==> src/rtl/alu_share_arbiter.sv <==
// Round-robin share of one ALU between two requesters. Operands are latched and
// the ALU is driven for one cycle, then the registered result is handed back.
module alu_share_arbiter #(
  parameter int unsigned DATA_W = 32,
  parameter int unsigned OP_W   = 4,
  parameter int unsigned CNT_W  = 32
) (
  input  logic              CLK,
  input  logic              RESET,
  input  logic              req0_valid,
  output logic              req0_ready,
  input  logic [DATA_W-1:0] req0_a,
  input  logic [DATA_W-1:0] req0_b,
  input  logic [OP_W-1:0]   req0_op,
  input  logic              req1_valid,
  output logic              req1_ready,
  input  logic [DATA_W-1:0] req1_a,
  input  logic [DATA_W-1:0] req1_b,
  input  logic [OP_W-1:0]   req1_op,
  output logic              rsp0_valid,
  input  logic              rsp0_ready,
  output logic              rsp1_valid,
  input  logic              rsp1_ready,
  output logic [DATA_W-1:0] rsp_result,
  output logic              rsp_zero,
  output logic [DATA_W-1:0] alu_input1,
  output logic [DATA_W-1:0] alu_input2,
  output logic [OP_W-1:0]   alu_operation,
  input  logic [DATA_W-1:0] alu_result,
  input  logic              alu_zero,
  output logic              busy,
  output logic [CNT_W-1:0]  op_count
);

  typedef enum logic [1:0] {IDLE, EXEC, RESP} state_t;

  state_t state;
  logic   owner;
  logic   last_grant;
  logic   rsp_hs;
  logic   can_accept;
  logic   grant0;
  logic   grant1;

  // Grant is combinational: a new op may be taken in IDLE or in the cycle the
  // pending response is consumed. On a tie the port not granted last wins.
  always_comb begin
    rsp_hs     = (state == RESP) && (owner ? rsp1_ready : rsp0_ready);
    can_accept = !RESET && ((state == IDLE) || rsp_hs);
    grant0     = can_accept && req0_valid && (!req1_valid || last_grant);
    grant1     = can_accept && req1_valid && (!req0_valid || !last_grant);
  end

  assign req0_ready = grant0;
  assign req1_ready = grant1;

  always_ff @(posedge CLK) begin
    if (RESET) begin
      state         <= IDLE;
      owner         <= 1'b0;
      last_grant    <= 1'b1;
      alu_input1    <= '0;
      alu_input2    <= '0;
      alu_operation <= '0;
      rsp_result    <= '0;
      rsp_zero      <= 1'b0;
      rsp0_valid    <= 1'b0;
      rsp1_valid    <= 1'b0;
      busy          <= 1'b0;
      op_count      <= '0;
    end else begin
      // Operand latches double as the ALU drive and hold across all states.
      if (grant0 || grant1) begin
        alu_input1    <= grant1 ? req1_a  : req0_a;
        alu_input2    <= grant1 ? req1_b  : req0_b;
        alu_operation <= grant1 ? req1_op : req0_op;
        owner         <= grant1;
        last_grant    <= grant1;
      end

      unique case (state)
        IDLE: begin
          if (grant0 || grant1) begin
            state <= EXEC;
            busy  <= 1'b1;
          end
        end
        EXEC: begin
          rsp_result <= alu_result;
          rsp_zero   <= alu_zero;
          rsp0_valid <= !owner;
          rsp1_valid <= owner;
          state      <= RESP;
        end
        RESP: begin
          if (rsp_hs) begin
            op_count   <= op_count + CNT_W'(1);
            rsp0_valid <= 1'b0;
            rsp1_valid <= 1'b0;
            if (grant0 || grant1) begin
              state <= EXEC;
            end else begin
              state <= IDLE;
              busy  <= 1'b0;
            end
          end
        end
        default: begin
          state <= IDLE;
          busy  <= 1'b0;
        end
      endcase
    end
  end

endmodule

==> config.mk <==
export PLATFORM = asap7
export DESIGN_NAME = alu_share_arbiter
export DESIGN_NICKNAME = d
export VERILOG_FILES = /design/src/rtl/alu_share_arbiter.sv
export SDC_FILE = /design/constraint.sdc
export NUM_CORES = 1
export LEC_CHECK = 0
export ABC_CLOCK_PERIOD_IN_PS = 600
export BUFFER_PORTS_ARGS = -buffer_cell BUFx2_ASAP7_75t_R
export CAP_MARGIN = 20
export CORE_MARGIN = 1
export CORE_UTILIZATION = 54
export CORNER = BC
export DETAILED_ROUTE_END_ITERATION = 12
export GPL_TIMING_DRIVEN = 0
export PLACE_DENSITY_LB_ADDON = 0.3
export SYNTH_ARGS = -nofsm -noshare
export SYNTH_HDL_FRONTEND = slang
export SYNTH_SLANG_ARGS = --single-unit
==> constraint.sdc <==
# times in ps, capacitances in fF
create_clock -name CLK -period 600 [get_ports CLK]
set_input_delay 30 -clock CLK [delete_from_list [all_inputs] [get_ports CLK]]
set_output_delay 30 -clock CLK [all_outputs]
set_load 2 [all_outputs]
==> Word-level counts from Yosys, hierarchy flattened <==
Index checks and enable logic that the tools add are counted.
{ "totals": {"ff_bits": 140, "elab_cells": 55} }
{ "classes": {"addsub": 1, "eq_ne": 5, "n_mux": 15, "n_bitwise": 1, "reduce_logical": 21} }
{ "ops": {"columns": ["op", "count"], "rows": [
  ["32-bit two-way mux", 2],
  ["32-bit by 1-bit adder with 32-bit output, second input constant", 1],
  ["1-bit logical AND", 6],
  ["1-bit two-way mux", 6],
  ["2-bit case mux with 3 select lines", 1],
  ["2-bit AND reduction", 3],
  ["1-bit logical NOT", 5],
  ["1-bit logical OR", 4],
  ["2-bit two-way mux", 2],
  ["4-bit two-way mux", 1],
  ["2-bit inequality test, second input constant", 2],
  ["1-bit case mux with 2 select lines", 2],
  ["4-bit AND reduction", 1],
  ["1-bit case mux with 3 select lines", 1],
  ["2-bit by 1-bit equality test with 1-bit output, second input constant", 1],
  ["2-bit equality test, second input constant", 1],
  ["2-bit logical NOT", 1],
  ["2-bit by 1-bit inequality test with 1-bit output, second input constant", 1],
  ["2-bit nonzero test", 1],
  ["1-bit inverter", 1]
]} }

==> Depth between registers and ports, before layout <==
Gate-level depths: netlist (run 1).
{ "logic_depth": {"ltp_word": 10, "ltp_mapped": 10, "depth_no_buf": 6} }

==> Worst setup path before layout (run 1) <==
No wires, ideal clock.
{ "synth_timing": {"kind": "reg2reg", "from": "reg op_count[4]", "to": "reg op_count[26]", "arrival_time_ps": 215.8, "slack_ps": 369.2, "path_stages_with_launch": 8, "n_path_buf": 1, "synth_period_minus_slack_ps": 230.8, "cell_sequence": "DFFHQNx1 OR4x2 OR4x1 OR4x1 BUFx6f OR4x1 XNOR2x1 AND2x4"} }
{ "synth_between": {"elab_chain_len": 1} }
{ "synth_rtl": {"columns": ["item", "line", "source"], "rows": [
  ["start: declaration", "32", "output logic [CNT_W-1:0] op_count"],
  ["start signal: assignment", "97", "op_count <= op_count + CNT_W'(1);"],
  ["32-bit by 1-bit adder with 32-bit output", "97", null]
]} }
No other way between the ends.
A chain may end at the register's enable or synchronous reset.

==> Worst setup path after layout (run 1) <==
{ "layout_timing": {"from": "reg state[1]", "to": "out req1_ready"} }
{ "layout_between": {"elab_chain_len": 6, "elab_cells_between_ends": 7} }
{ "layout_rtl": {"columns": ["item", "line", "source"], "rows": [
  ["start: declaration", "37", "state_t state;"],
  ["start signal: assignment", "59", "state <= IDLE;"],
  ["start signal: assignment", "84", "state <= EXEC;"],
  ["start signal: assignment", "93", "state <= RESP;"],
  ["2-bit equality test", "48", "rsp_hs = (state == RESP) && (owner ? rsp1_ready : rsp0_ready);"],
  ["1-bit logical AND", "48", null],
  ["1-bit logical OR *", "49", "can_accept = !RESET && ((state == IDLE) || rsp_hs);"],
  ["1-bit logical AND *", "49", null],
  ["1-bit logical AND * (2 in series)", "51", "grant1 = can_accept && req1_valid && (!req0_valid || !last_grant);"],
  ["end: declaration", "16", "output logic req1_ready,"]
]} }
Mark *: on every way between the ends. The rest lies on a longest branch, timed or not.

==> results.txt, run 1 <==
----------------------------------------------------
[CTS]
  Num Clock Sinks ... 140
  # resized after CTS ... 0
  Clock tree from TritonCTS ... built
  Number of H-tree levels ... 4
  TritonCTS buffer count ... 17
  Clk root buf ... BUFx4_ASAP7_75t_R
  Clock transition time at the flip-flop clock pins of the worst setup and hold paths ... 11 ps
  Clock network latency to the later pin of the worst-skew pair ... just over 60 ps
  CTS Buffer Depth ... 2

[Min path]
  Worst min-delay path category ... in2reg
  Hold EP ... alu_input2[28]$_SDFFE_PP0P_
  Hold path startpoint ... req1_b[28]
  Number of cells on the worst hold path ... 3

[Die]
  Area of the core ... roughly 180 sq um
  Die footprint ... roughly 240 sq um
  Die width ... between 15 and 20 um
  Die Y ... 15.4 um
  Boundary Pins ... between 300 and 400
  FP Rows ... just under 50
  Initial standard-cell utilization of the core ... 54.7%

[Timing]
  Post-layout minimum cycle time ... around 300 ps
  Worst-Margin Slew ... 50.8 ps
  Max_slew headroom ... about 84%
  Post-route setup slack ... around 300 ps
  Slew Viols, Final ... 0
  Post-route fraction of the period consumed by the critical path ... 49.9%
  Maximum clock rate ... 3.34 GHz
  Worst hold margin ... 2.42 ps
  Setup repair after global routing missed its margin ... no
  Final count of hold timing violations ... 0
  Final-report setup violation count ... 0
  Clock Skews ... 3.49 ps
  Sum of negative setup slack ... 0 ps

[Critical path]
  Data required time at the worst endpoint ... 570 ps
  Worst setup path class ... reg2out
  Cell with the biggest individual delay on the critical path ... DFFHQNx1_ASAP7_75t_R
  Worst reg2reg path endpoint ... op_count[26]$_SDFFE_PP0P_
  Highest cell delay on the worst timing path ... 36 ps
  Kind of start point of the critical path ... flop
  R2r worst-path depth ... 7
  Data arrival time at the worst-slack endpoint ... 269 ps
  Highest net fanout along the worst path ... 10
  Beginning of the worst register-to-register path ... op_count[4]$_SDFFE_PP0P_
  Cell with the most instances on the worst path ... BUFx2_ASAP7_75t_R
  Cells traversed along the worst timing path ... BUFx3 > INVx3 > OA211x2 > OR4x1 > BUFx2 > BUFx2 > INVx1 > BUFx2
  Reg2reg setup slack ... 357 ps
  CP endpoint kind ... output port

[Routing]
  Post-route DRC violation count ... 0
  Count of TritonRoute iterations in the first routing pass ... 4
  Post-route antenna net violation count ... 0
  DRC violation total after the first TritonRoute iteration ... 208
  Total wire length ... 2820 um
  Average wire per cell in the routed design ... 2.12 um
  Number of vias per cell ... around 6.8
  Via total after detailed routing ... 9054
  Wire length on M2 ... 878 um
  Total length of routed M4 wires ... 423 um
  Sum of M3 wire segment lengths after detailed routing ... 1320 um

[GRT]
  Wire length of the first global-routing pass ... 4130 um
  Via count of the first global-routing pass ... 8526
  Pin count of the biggest net entering global routing ... 17
  Overall track demand over capacity in global routing ... around 14%
  Overflow left after global routing ... 0

[Yosys]
  Area fraction in compound gates after synthesis ... 29.3%
  Xor/xnor share of the synthesized area ... 3.47%
  Main combinational cell family by area after synthesis ... compound AO/OA/AOI/OAI gates
  Area share of fa/ha/maj cells after synthesis ... 0%
  Avg Inst Size Synth ... approximately 0.13 sq um
  Basic-gate share of the synthesized area counting and, or, nand and nor cells ... a little over an eighth
  Register area share after synthesis ... around 42%
  Synthesized netlist cell count ... 760
  Area of the mapped netlist ... 96.5 sq um
  Post-synth net total ... roughly 940
  Post-synthesis cell type count ... 27
  Yosys Warn Count ... 1
  Synth Register Bits ... 140

[Cells and area]
  Commonest cells after routing, fill and taps aside ... BUFx2_ASAP7_75t_R (494), INVx1_ASAP7_75t_R (143), DFFHQNx1_ASAP7_75t_R (140)
  Fraction of layout cells with a size suffix above 1 ... 56.4%
  Post-layout net count ... 1395
  Ant. Diodes ... 0
  Synth-to-layout area growth ... 42.1%
  Number of fill cells in the layout ... 838
  Most frequent standard cell in the layout excluding fill and tap cells ... BUFx2_ASAP7_75t_R
  Util after Layout ... 77.7%

[Pwr]
  Power per cell area ... 7410 mW/mm^2
  Static Leak ... 87.5 nW
  Highest ir drop seen on vdd ... 0.00308 V
  Power consumption ... about 1.0 mW

[Placed design]
  HPWL reported at the end of detailed placement ... 2000 um
  Last weighted congestion value of the routability-driven placer ... 0.596
  DP Worst Slack ... 359 ps
  Number of port buffers ... 311

[Run]
  Reported max-cap violation count ... 0

[Outcome]
  Status ... completed

----------------------------------------------------
-- repair_timing --
item	in CTS	in global routing
hold buffers	107	23
endpoints found under the hold margin	72	23
setup buffers	0	0
endpoints found under the setup margin	0	0
-- routing by layer --
| layer | up-vias | share of wire [%] | GRT usage [%] |
|---|---|---|---|
| M1 | 3477 | - | - |
| M2 | 4560 | 31 | 29.3 |
| M3 | 815 | 47 | 27.2 |
| M4 | 202 | 15 | 5.37 |
| M5 | 0 | 6.9 | 5.86 |
| M6 | 0 | 0 | 0 |
| M7 | - | 0 | 0 |
-- worst max-delay path by stage --
stage | from | endpoint | slack (ps) | depth (start not counted)
final | state[1]$_SDFFE_PP0P_ | req1_ready | 301 | 8
after global routing | state[1]$_SDFFE_PP0P_ | req1_ready | 291 | 8
after CTS | state[1]$_SDFFE_PP0P_ | req1_ready | 298 | 8
after detailed placement | op_count[4]$_SDFFE_PP0P_ | op_count[26]$_SDFFE_PP0P_ | 359 | 7
after global placement | op_count[4]$_SDFFE_PP0P_ | op_count[26]$_SDFFE_PP0P_ | 358 | 7
after floorplan | op_count[4]$_SDFFE_PP0P_ | op_count[26]$_SDFFE_PP0P_ | 369 | 7
-- sequential cells by signal (all words and copies together), names as in the netlist --
name and cells:
rsp_zero 1, alu_input1 32, rsp0_valid 1, rsp1_valid 1, alu_input2 32, state 2, last_grant 1, busy 1
alu_operation 4, rsp_result 32, owner 1, op_count 32
-- metrics by stage --
step / instances / instance area [sq um]
floorplan: 760 / 96.5
detailed placement: 1169 / 122
CTS: 1307 / 135
global placement: 1169 / 122
global route: 1330 / 137
finish: 1330 / 137
-- Yosys cell counts --
cell type | number | area share (%)
AND2x2_ASAP7_75t_R | 20 | 1.8
AND2x4_ASAP7_75t_R | 4 | 0.60
AND3x1_ASAP7_75t_R | 14 | 1.3
AO211x2_ASAP7_75t_R | 1 | 0.24
AO21x1_ASAP7_75t_R | 71 | 6.4
AOI21x1_ASAP7_75t_R | 3 | 0.36
BUFx2_ASAP7_75t_R | 49 | 3.7
BUFx3_ASAP7_75t_R | 5 | 0.45
BUFx6f_ASAP7_75t_R | 7 | 1.1
DFFHQNx1_ASAP7_75t_R | 140 | 42
INVx1_ASAP7_75t_R | 143 | 6.5
INVx3_ASAP7_75t_R | 1 | 0.076
NAND2x1_ASAP7_75t_R | 9 | 0.82
NOR2x1_ASAP7_75t_R | 4 | 0.36
OA211x2_ASAP7_75t_R | 105 | 13
OA21x2_ASAP7_75t_R | 6 | 0.63
OAI21x1_ASAP7_75t_R | 74 | 8.9
OR2x2_ASAP7_75t_R | 7 | 0.63
OR2x4_ASAP7_75t_R | 2 | 0.24
OR3x1_ASAP7_75t_R | 44 | 4.0
OR3x2_ASAP7_75t_R | 2 | 0.21
OR3x4_ASAP7_75t_R | 1 | 0.14
OR4x1_ASAP7_75t_R | 21 | 2.2
OR4x2_ASAP7_75t_R | 3 | 0.36
OR5x1_ASAP7_75t_R | 4 | 0.48
XNOR2x1_ASAP7_75t_R | 10 | 1.8
XNOR2x2_ASAP7_75t_R | 10 | 1.7
-- power by group --
group | internal (mW) | total (mW) | switching, mW
registers | 0.390 | 0.406 | 0.0154
logic | 0.120 | 0.219 | 0.0987
clock network | 0.253 | 0.392 | 0.139
total | 0.763 | 1.02 | 0.253
-- cell families after synthesis --
| kind of cell | count (synthesis) |
|---|---|
| AND/OR/NAND/NOR | 135 |
| XOR/XNOR | 20 |
| AO/OA/AOI/OAI | 260 |
| flip-flops | 140 |
| buffers and inverters | 205 |
-- area by class of cell --
type                            count  area (sq um)  area share (%)
Inverter                          144          6.33            4.61
Clock inverter                      2         0.146           0.106
Sequential cell                   140          40.8            29.8
Tap cell                           98          2.86            2.08
Multi-Input combinational cell    415          44.3            32.3
Buffer                             61          5.03            3.67
Timing Repair Buffer              441          32.1            23.4
Clock buffer                       29          5.50            4.01
-- critical path, delay by kind of cell, from the launching register on --
kind,cells,cell delay (ps)
compound gates,1,30
buf+inv,6,113
flops,1,36
simple gates,1,26
Power figures use the tool's default switching activity.
==> inputs of run 2 (changes only) <==
--- a/config.mk
+++ b/config.mk
@@ -5,11 +5,12 @@
 export SDC_FILE = /design/constraint.sdc
 export NUM_CORES = 1
 export LEC_CHECK = 0
-export ABC_CLOCK_PERIOD_IN_PS = 600
+export ABC_AREA = 1
+export ABC_CLOCK_PERIOD_IN_PS = 250
 export BUFFER_PORTS_ARGS = -buffer_cell BUFx2_ASAP7_75t_R
 export CAP_MARGIN = 20
 export CORE_MARGIN = 1
-export CORE_UTILIZATION = 54
+export CORE_UTILIZATION = 47
 export CORNER = BC
 export DETAILED_ROUTE_END_ITERATION = 12
 export GPL_TIMING_DRIVEN = 0
==> constraint.sdc (replaced) <==
# times in ps, capacitances in fF
create_clock -name CLK -period 250 [get_ports CLK]
set_input_delay 12.5 -clock CLK [delete_from_list [all_inputs] [get_ports CLK]]
set_output_delay 12.5 -clock CLK [all_outputs]
set_load 2 [all_outputs]
==> run 2 against run 1 <==
Against the previous run:
- critical path type is now reg2reg
- total power grew to 2.5 times the previous value
- sequential power is 130% higher
- the flow now finishes with violations (negative hold slack)
- hold slack worse by 2.6 ps
- register-to-register slack worse by 350 ps
- non-clock buffer count is 349 higher
- global-route usage is 1.1 points lower
- flip-flop and latch count stayed put
==> results.txt, run 2 <==
----------------------------------------------------
[Outcome]
  Status ... complete, but fails checks (was completed)
  Violated checks ... negative hold slack

[Pwr]
  Share of total power in combinational logic ... 27.2% (was 21.5%)
  Highest ir drop seen on vdd ... 0.00618 V (was 0.00308 V)
  Seq pwr share ... 36.8% (was 39.9%)
  Switching pwr ... 0.798 mW (was 0.253 mW)
  Total internal power ... 1.77 mW (was 0.763 mW)
  Power per cell area ... 14300 mW/mm^2 (was 7410 mW/mm^2)
  Clock share of power ... 36.0% (was 38.6%)
  Switching share of total power ... 31.0% (was 24.9%)
  Static Leak ... 114 nW (was 87.5 nW)

[Yosys]
  Xor/xnor share of the synthesized area ... 0.290% (was 3.47%)
  Post-synthesis cell type count ... 21 (was 27)
  Register area share after synthesis ... 36.9% (was 42.3%)
  Share of synthesized flip-flops with an asynchronous set or reset ... 0% (unchanged)
  Area of the mapped netlist ... 111 sq um (was 96.5 sq um)
  Area share of fa/ha/maj cells after synthesis ... 0% (unchanged)
  Top cells by area in the synthesized netlist ... DFFHQNx1_ASAP7_75t_R (37%), NAND2x1_ASAP7_75t_R (19%), AOI21x1_ASAP7_75t_R (9.2%) (was DFFHQNx1_ASAP7_75t_R (42%), OA211x2_ASAP7_75t_R (13%), OAI21x1_ASAP7_75t_R (8.9%))
  Basic-gate share of the synthesized area counting and, or, nand and nor cells ... 28.1% (was 13.1%)
  Synthesized netlist cell count ... 954 (was 760)
  Post-synth net total ... 1129 (was 935)
  Most numerous cell types in the synthesized netlist ... NAND2x1_ASAP7_75t_R (237), INVx1_ASAP7_75t_R (157), DFFHQNx1_ASAP7_75t_R (140), AOI21x1_ASAP7_75t_R (87), AO21x1_ASAP7_75t_R (78) (was INVx1_ASAP7_75t_R (143), DFFHQNx1_ASAP7_75t_R (140), OA211x2_ASAP7_75t_R (105), OAI21x1_ASAP7_75t_R (74), AO21x1_ASAP7_75t_R (71))
  Yosys Warn Count ... 1 (unchanged)
  Area fraction in compound gates after synthesis ... 24.7% (was 29.3%)
  Proportion of netlist area held by the largest area contributor ... 36.9% (was 42.3%)
  Main combinational cell family by area after synthesis ... simple AND/OR/NAND/NOR gates (was compound AO/OA/AOI/OAI gates)
  Main synth FF type ... DFFHQNx1_ASAP7_75t_R (unchanged)
  Most instantiated library cell after synthesis ... NAND2x1_ASAP7_75t_R (was INVx1_ASAP7_75t_R)
  Avg Inst Size Synth ... 0.116 sq um (was 0.127 sq um)
  Synth Register Bits ... 140 (unchanged)
  Post-synth top area cell ... DFFHQNx1_ASAP7_75t_R (unchanged)

[Routing]
  Via total after detailed routing ... 12000 (was 9054)
  DRC violation total after the first TritonRoute iteration ... 142 (was 208)
  Total wire length ... 3820 um (was 2820 um)
  Number of vias per cell ... 6.32 (was 6.81)
  Count of TritonRoute iterations in the first routing pass ... 5 (was 4)
  Average wire per cell in the routed design ... 2.02 um (was 2.12 um)
  Post-route antenna net violation count ... 0 (unchanged)
  Post-route DRC violation count ... 0 (unchanged)

[Timing]
  Final-report setup violation count ... 0 (unchanged)
  Final count of hold timing violations ... 1 (was 0)
  Slew Viols, Final ... 0 (unchanged)
  Post-layout minimum cycle time ... 246 ps
  Worst hold margin ... -0.191 ps (was 2.42 ps)
  Maximum clock rate ... 4.06 GHz
  Max_slew headroom ... 82.1% (was 84.1%)
  Post-route fraction of the period consumed by the critical path ... 98.5%
  Worst-Margin Slew ... 57.2 ps (was 50.8 ps)
  Sum of negative setup slack ... 0 ps (unchanged)
  Clock Skews ... 4.23 ps (was 3.49 ps)

[GRT]
  Overall track demand over capacity in global routing ... 12.7% (was 13.8%)
  Overflow left after global routing ... 0 (unchanged)
  Pin count of the biggest net entering global routing ... 17 (unchanged)
  Wire length of the first global-routing pass ... 4930 um (was 4130 um)
  Via count of the first global-routing pass ... 10300 (was 8526)

[CTS]
  Clock transition time at the flip-flop clock pins of the worst setup and hold paths ... 14 ps (was 11 ps)
  Clock tree from TritonCTS ... built (unchanged)
  Clock network latency to the later pin of the worst-skew pair ... 63 ps (was 61 ps)
  Number of H-tree levels ... 4 (unchanged)
  Num Clock Sinks ... 140 (unchanged)
  TritonCTS buffer count ... 17 (unchanged)
  Clk root buf ... BUFx4_ASAP7_75t_R (unchanged)
  CTS Buffer Depth ... 2 (unchanged)

[Critical path]
  Cells traversed along the worst timing path ... BUFx3 > NAND2x1 > AOI21x1 > OAI21x1 > NOR2x2 > BUFx6f > INVx3 > BUFx6f > BUFx6f > NAND2x1 > AO21x1 > BUFx2 > AOI21x1 (was BUFx3 > INVx3 > OA211x2 > OR4x1 > BUFx2 > BUFx2 > INVx1 > BUFx2)
  Highest cell delay on the worst timing path ... 45 ps (was 36 ps)
  Reg2reg setup slack ... 4 ps (was 357 ps)
  Cell with the most instances on the worst path ... BUFx6f_ASAP7_75t_R (was BUFx2_ASAP7_75t_R)
  Cell with the biggest individual delay on the critical path ... DFFHQNx1_ASAP7_75t_R (unchanged)
  Worst setup path class ... reg2reg (was reg2out)
  Kind of start point of the critical path ... flop (unchanged)
  Data required time at the worst endpoint ... 299 ps (was 570 ps)
  Sum of buffers and inverters on the critical path ... 6 (unchanged)
  Top Family by Delay on Critical Path ... buffers and inverters (unchanged)
  Highest net fanout along the worst path ... 10 (unchanged)
  CP endpoint kind ... flop (was output port)
  R2r worst-path depth ... 13 (was 7)
  Logic depth of the worst path, buffers included ... 13 (was 8)
  Data arrival time at the worst-slack endpoint ... 295 ps (was 269 ps)

[Cells and area]
  Synth-to-layout area growth ... 62.0% (was 42.1%)
  Final standard cell count with taps included and fillers excluded ... 1895 (was 1330)
  Ant. Diodes ... 0 (unchanged)
  Fraction of layout cells with a size suffix above 1 ... 55.1% (was 56.4%)
  Commonest cells after routing, fill and taps aside ... BUFx2_ASAP7_75t_R (833), NAND2x1_ASAP7_75t_R (237), INVx1_ASAP7_75t_R (156) (was BUFx2_ASAP7_75t_R (494), INVx1_ASAP7_75t_R (143), DFFHQNx1_ASAP7_75t_R (140))
  Most frequent standard cell in the layout excluding fill and tap cells ... BUFx2_ASAP7_75t_R (unchanged)
  Post-layout net count ... 1945 (was 1395)

[Placed design]
  Last weighted congestion value of the routability-driven placer ... 0.576 (was 0.596)
  Number of cells in the design after placement ... 1377 (was 1169)
  Number of port buffers ... 311 (unchanged)
  HPWL reported at the end of detailed placement ... 2120 um (was 2000 um)

[Run]
  Reported max-cap violation count ... 0 (unchanged)

[Die]
  Die footprint ... 301 sq um (was 236 sq um)
  Area of the core ... 231 sq um (was 176 sq um)
  FP Rows ... 56 (was 49)
  Initial standard-cell utilization of the core ... 47.9% (was 54.7%)
  Die Y ... 17.3 um (was 15.4 um)
  Boundary Pins ... 313 (unchanged)
  Die width ... 17.3 um (was 15.4 um)

[Min path]
  Number of cells on the worst hold path ... 4 (was 3)
  Worst min-delay path category ... in2reg (unchanged)

----------------------------------------------------
run 2: changes by cell type in the layout (fill, tap and decap cells not counted), sizes merged, moves of 60 or more:
| cell | before | now |
|---|---|---|
| OAI21 | 74 | 14 |
| OA211 | 105 | 5 |
| OA21 | 6 | 76 |
| NAND2 | 9 | 237 |
| AOI21 | 3 | 87 |
| BUF | 531 | 869 |
run 2: power groups by stage:
stage	Clock [mW]	Sequential, mW	Combinational, mW
after floorplan	0	0.970	0.331
after global placement	0	0.971	0.487
after detailed placement	0	0.971	0.490
after CTS	0.926	0.944	0.602
after global routing	0.955	0.947	0.722
final	0.925	0.946	0.700
run 2: per-layer routing:
metal | part of all wire (%) | GRT usage [%] | vias to the layer above | wire [um]
M1 | - | - | 4606 | -
M2 | 31 | 26.2 | 6156 | 1190
M3 | 50 | 25.2 | 980 | 1930
M4 | 12 | 5.71 | 224 | 475
M5 | 5.9 | 5.19 | 2 | 224
M6 | 0 | 0 | 2 | 0
M7 | 0.079 | 0 | - | 3
run 2: worst reg2reg max path, stage by stage, from the launching register on:
cell and delay, ps:
DFFHQNx1_ASAP7_75t_R 45, BUFx3_ASAP7_75t_R 18, NAND2x1_ASAP7_75t_R 11, AOI21x1_ASAP7_75t_R 11
OAI21x1_ASAP7_75t_R 19, NOR2x2_ASAP7_75t_R 13, BUFx6f_ASAP7_75t_R 15, INVx3_ASAP7_75t_R 10
BUFx6f_ASAP7_75t_R 16, BUFx6f_ASAP7_75t_R 18, NAND2x1_ASAP7_75t_R 13, AO21x1_ASAP7_75t_R 18
BUFx2_ASAP7_75t_R 16, AOI21x1_ASAP7_75t_R 10
run 2: kinds of logic (layout without fill, tap and decap cells):
group                  Yosys count  after routing
flip-flops                     140            140
XOR/XNOR                         2              2
AND/OR/NAND/NOR                337            337
AO/OA/AOI/OAI                  262            262
buffers and inverters          213           1042
run 2: stage by stage:
step                      cell area, sq um  utilization (%)  power (mW)  setup WS (ps)
after global placement                 137             59.1        1.46          -6.92
after floorplan                        111                -        1.30           26.3
after CTS                              165             71.3        2.47          0.804
after global routing                   179             77.6        2.62          -1.96
after detailed placement               137             59.1        1.46          -6.00
final                                  179             77.6        2.57           3.79
run 2: timing repair:
item | CTS | global route
hold buffers | 285 | 192
gates cloned | 0 | 0
resized for setup | 2 | 4
pin swaps | 2 | 2
endpoints found under the setup margin | 60 | 24
setup buffers | 3 | 6
endpoints found under the hold margin | 115 | 110
run 2: path summary, 6_finish.rpt:
kind,startpoint,endpoint
setup / recovery,owner$_SDFFE_PP0P_,alu_input1[8]$_SDFFE_PP0P_
hold / removal,RESET,op_count[15]$_SDFFE_PP0P_
setup reg to reg,owner$_SDFFE_PP0P_,alu_input1[8]$_SDFFE_PP0P_
hold reg to reg,busy$_SDFFE_PP0P_,busy$_SDFFE_PP0P_
run 2: layout make-up:
class / instances / area (sq um)
buffer: 54 / 4.21
clock buffer: 18 / 3.81
clock inverter: 14 / 3.11
fill: 942 / 51.8
inverter: 159 / 7.01
multi-input combinational: 601 / 58.7
sequential: 140 / 40.8
tap: 112 / 3.27
timing repair buffer: 797 / 58.3
==> inputs of run 3 (changes only) <==
--- a/config.mk
+++ b/config.mk
@@ -5,12 +5,10 @@
 export SDC_FILE = /design/constraint.sdc
 export NUM_CORES = 1
 export LEC_CHECK = 0
-export ABC_AREA = 1
-export ABC_CLOCK_PERIOD_IN_PS = 250
 export BUFFER_PORTS_ARGS = -buffer_cell BUFx2_ASAP7_75t_R
 export CAP_MARGIN = 20
 export CORE_MARGIN = 1
-export CORE_UTILIZATION = 47
+export CORE_UTILIZATION = 45
 export CORNER = BC
 export DETAILED_ROUTE_END_ITERATION = 12
 export GPL_TIMING_DRIVEN = 0
==> run 3 against run 2 <==
Against the previous run:
- the flow now finishes without violations
- total power shrank 2.6%
- hold slack gained 3.3 ps
- sequential power grew 2.9%
- clock-buffer cell count grew 5
- wire length shrank 14%
- core utilization shrank 3.8 points
==> results.txt, run 3 (synthesis results as in run 1) <==
----------------------------------------------------
[Routing]
  Total wire length ... 3270 um (was 3820 um)
  Average wire per cell in the routed design ... 2.10 um (was 2.02 um)
  Count of TritonRoute iterations in the first routing pass ... 4 (was 5)
  Number of vias per cell ... 6.67 (was 6.32)
  DRC violation total after the first TritonRoute iteration ... 179 (was 142)
  Via total after detailed routing ... 10400 (was 12000)
  Post-route antenna net violation count ... 0 (unchanged)
  Post-route DRC violation count ... 0 (unchanged)

[Timing]
  Slew Viols, Final ... 0 (unchanged)
  Final count of hold timing violations ... 0 (was 1)
  Worst hold margin ... 3.06 ps (was -0.191 ps)
  Post-layout minimum cycle time ... 247 ps (was 246 ps)
  Final-report setup violation count ... 0 (unchanged)
  Clock Skews ... 4.18 ps (was 4.23 ps)
  Sum of negative setup slack ... 0 ps (unchanged)
  Max_slew headroom ... 85.5% (was 82.1%)
  Post-route fraction of the period consumed by the critical path ... 98.7% (was 98.5%)
  Worst-Margin Slew ... 46.5 ps (was 57.2 ps)
  Setup repair after global routing missed its margin ... yes
  Maximum clock rate ... 4.05 GHz (was 4.06 GHz)

[Cells and area]
  Ant. Diodes ... 0 (unchanged)
  Commonest cells after routing, fill and taps aside ... BUFx2_ASAP7_75t_R (706), INVx1_ASAP7_75t_R (143), DFFHQNx1_ASAP7_75t_R (139) (was BUFx2_ASAP7_75t_R (833), NAND2x1_ASAP7_75t_R (237), INVx1_ASAP7_75t_R (156))
  Fraction of layout cells with a size suffix above 1 ... 63.2% (was 55.1%)
  Post-layout net count ... 1617 (was 1945)
  Multi-input gate area in the final layout ... 44.3 sq um (was 58.7 sq um)
  Flip-flop and latch area ... 40.8 sq um (about the same)
  Most frequent standard cell in the layout excluding fill and tap cells ... BUFx2_ASAP7_75t_R (unchanged)
  Synth-to-layout area growth ... 59.6% (was 62.0%)
  Number of fill cells in the layout ... 932 (was 942)

[Run]
  Reported max-cap violation count ... 0 (unchanged)

[GRT]
  Via count of the first global-routing pass ... 9153 (was 10300)
  Gr busiest metal ... M2 (unchanged)
  Routing usage on M2 ... 27.5% (was 26.2%)
  Wire length of the first global-routing pass ... 4510 um (was 4930 um)
  M4 Resource Use GR ... 5.16% (was 5.71%)
  GR Layer Usage M3 ... 23.7% (was 25.2%)
  Overflow left after global routing ... 0 (unchanged)
  Pin count of the biggest net entering global routing ... 17 (unchanged)
  Overall track demand over capacity in global routing ... 12.5% (was 12.7%)

[Min path]
  Number of cells on the worst hold path ... 6 (was 4)
  Worst min-delay path category ... in2reg (unchanged)

[Pwr]
  Total internal power ... 1.82 mW (was 1.77 mW)
  Share of total power in combinational logic ... 25.1% (was 27.2%)
  Power per cell area ... 16300 mW/mm^2 (was 14300 mW/mm^2)
  Clock share of power ... 36.1% (was 36.0%)
  Seq pwr share ... 38.9% (was 36.8%)
  Static Leak ... 98.3 nW (was 114 nW)
  Switching share of total power ... 27.4% (was 31.0%)
  Switching pwr ... 0.686 mW (was 0.798 mW)
  Highest ir drop seen on vdd ... 0.00733 V (was 0.00618 V)
  Power consumption ... 2.50 mW (was 2.57 mW)

[Critical path]
  Reg2reg setup slack ... 3 ps (was 4 ps)
  Worst setup path class ... reg2reg (unchanged)
  Data arrival time at the worst-slack endpoint ... 303 ps (was 295 ps)
  Highest net fanout along the worst path ... 10 (unchanged)
  CP endpoint kind ... flop (unchanged)
  Kind of start point of the critical path ... flop (unchanged)
  Data required time at the worst endpoint ... 306 ps (was 299 ps)
  R2r worst-path depth ... 9 (was 13)

[Die]
  Die width ... 16.6 um (was 17.3 um)
  Area of the core ... 209 sq um (was 231 sq um)
  Initial standard-cell utilization of the core ... 46.3% (was 47.9%)
  FP Rows ... 53 (was 56)
  Die footprint ... 277 sq um (was 301 sq um)
  Die Y ... 16.6 um (was 17.3 um)
  Boundary Pins ... 313 (unchanged)

[CTS]
  Clock transition time at the flip-flop clock pins of the worst setup and hold paths ... 12 ps (was 14 ps)
  Clock tree from TritonCTS ... built (unchanged)
  Number of H-tree levels ... 4 (unchanged)
  Clock network latency to the later pin of the worst-skew pair ... 63 ps (about the same)
  Clk root buf ... BUFx4_ASAP7_75t_R (unchanged)
  CTS Buffer Depth ... 2 (unchanged)
  TritonCTS buffer count ... 17 (unchanged)
  Num Clock Sinks ... 140 (unchanged)

[Outcome]
  Status ... completed (was complete, but fails checks)

[Placed design]
  HPWL reported at the end of detailed placement ... 2050 um (was 2120 um)
  Number of port buffers ... 311 (unchanged)
  Last weighted congestion value of the routability-driven placer ... 0.569 (was 0.576)

----------------------------------------------------
[run 3: cell types whose count changed in the layout (fill, tap and decap cells not counted), sizes merged, moves of 47 or more]
cell   delta
NAND2   -228
BUF     -122
AOI21    -84
OA21     -70
OAI21    +60
OA211   +100
OR3      +47
[run 3: final timing paths]
kind,start,end
setup / recovery,state[0]$_SDFFE_PP0P_,alu_input2[24]$_SDFFE_PP0P_
hold / removal,req0_a[14],alu_input1[14]$_SDFFE_PP0P_
setup reg to reg,state[0]$_SDFFE_PP0P_,alu_input2[24]$_SDFFE_PP0P_
hold reg to reg,op_count[7]$_SDFFE_PP0P_,op_count[7]$_SDFFE_PP0P_
[run 3: power by group through the flow]
stage | combinational (mW) | clock [mW] | sequential, mW
2_1_floorplan | 0.314 | 0 | 0.994
3_3_place_gp | 0.469 | 0 | 0.996
3_5_place_dp | 0.470 | 0 | 0.997
4_1_cts | 0.571 | 0.909 | 0.972
5_1_grt | 0.648 | 0.936 | 0.975
6_report | 0.627 | 0.904 | 0.973
[run 3: repair_timing]
action | in CTS | in global routing
setup buffers | 2 | 1
pin swaps | 0 | 1
gates resized for setup | 4 | 9
hold buffers | 244 | 107
cloned | 0 | 0
endpoints found under the hold margin | 107 | 86
endpoints found under the setup margin | 1 | 48
[run 3: stage by stage]
step | setup slack, ps | instances | cell area, sq um | util (%)
floorplan | 19.2 | 760 | 96.5 | -
global placement | 7.60 | 1177 | 122 | 58.6
detailed placement | 8.41 | 1177 | 122 | 58.6
CTS | 0.257 | 1454 | 146 | 70.0
global route | -1.70 | 1561 | 154 | 73.8
finish | 3.19 | 1561 | 154 | 73.8
[run 3: routing by layer]
| metal | vias up | routed length, um | share of wire [%] |
|---|---|---|---|
| M7 | - | 0 | 0 |
| M6 | 0 | 0 | 0 |
| M5 | 0 | 185 | 5.7 |
| M4 | 216 | 443 | 14 |
| M3 | 945 | 1590 | 49 |
| M2 | 5330 | 1050 | 32 |
| M1 | 3922 | - | - |
[run 3: layout make-up]
type | instances | share of cell area (%)
timing repair buffer | 665 | 31.5
multi-input combinational | 415 | 28.8
sequential | 140 | 26.5
inverter | 144 | 4.11
buffer | 59 | 3.30
clock buffer | 23 | 2.92
tap | 106 | 2.01
clock inverter | 9 | 0.843
[run 3: critical path: stages, from the launching register on]
cell and delay (ps):
DFFHQNx1_ASAP7_75t_R 39, BUFx2_ASAP7_75t_R 26, AND3x1_ASAP7_75t_R 28, AND2x2_ASAP7_75t_R 17
BUFx2_ASAP7_75t_R 23, BUFx2_ASAP7_75t_R 34, OAI21x1_ASAP7_75t_R 11, AO21x1_ASAP7_75t_R 18
OA211x2_ASAP7_75t_R 26, BUFx2_ASAP7_75t_R 15
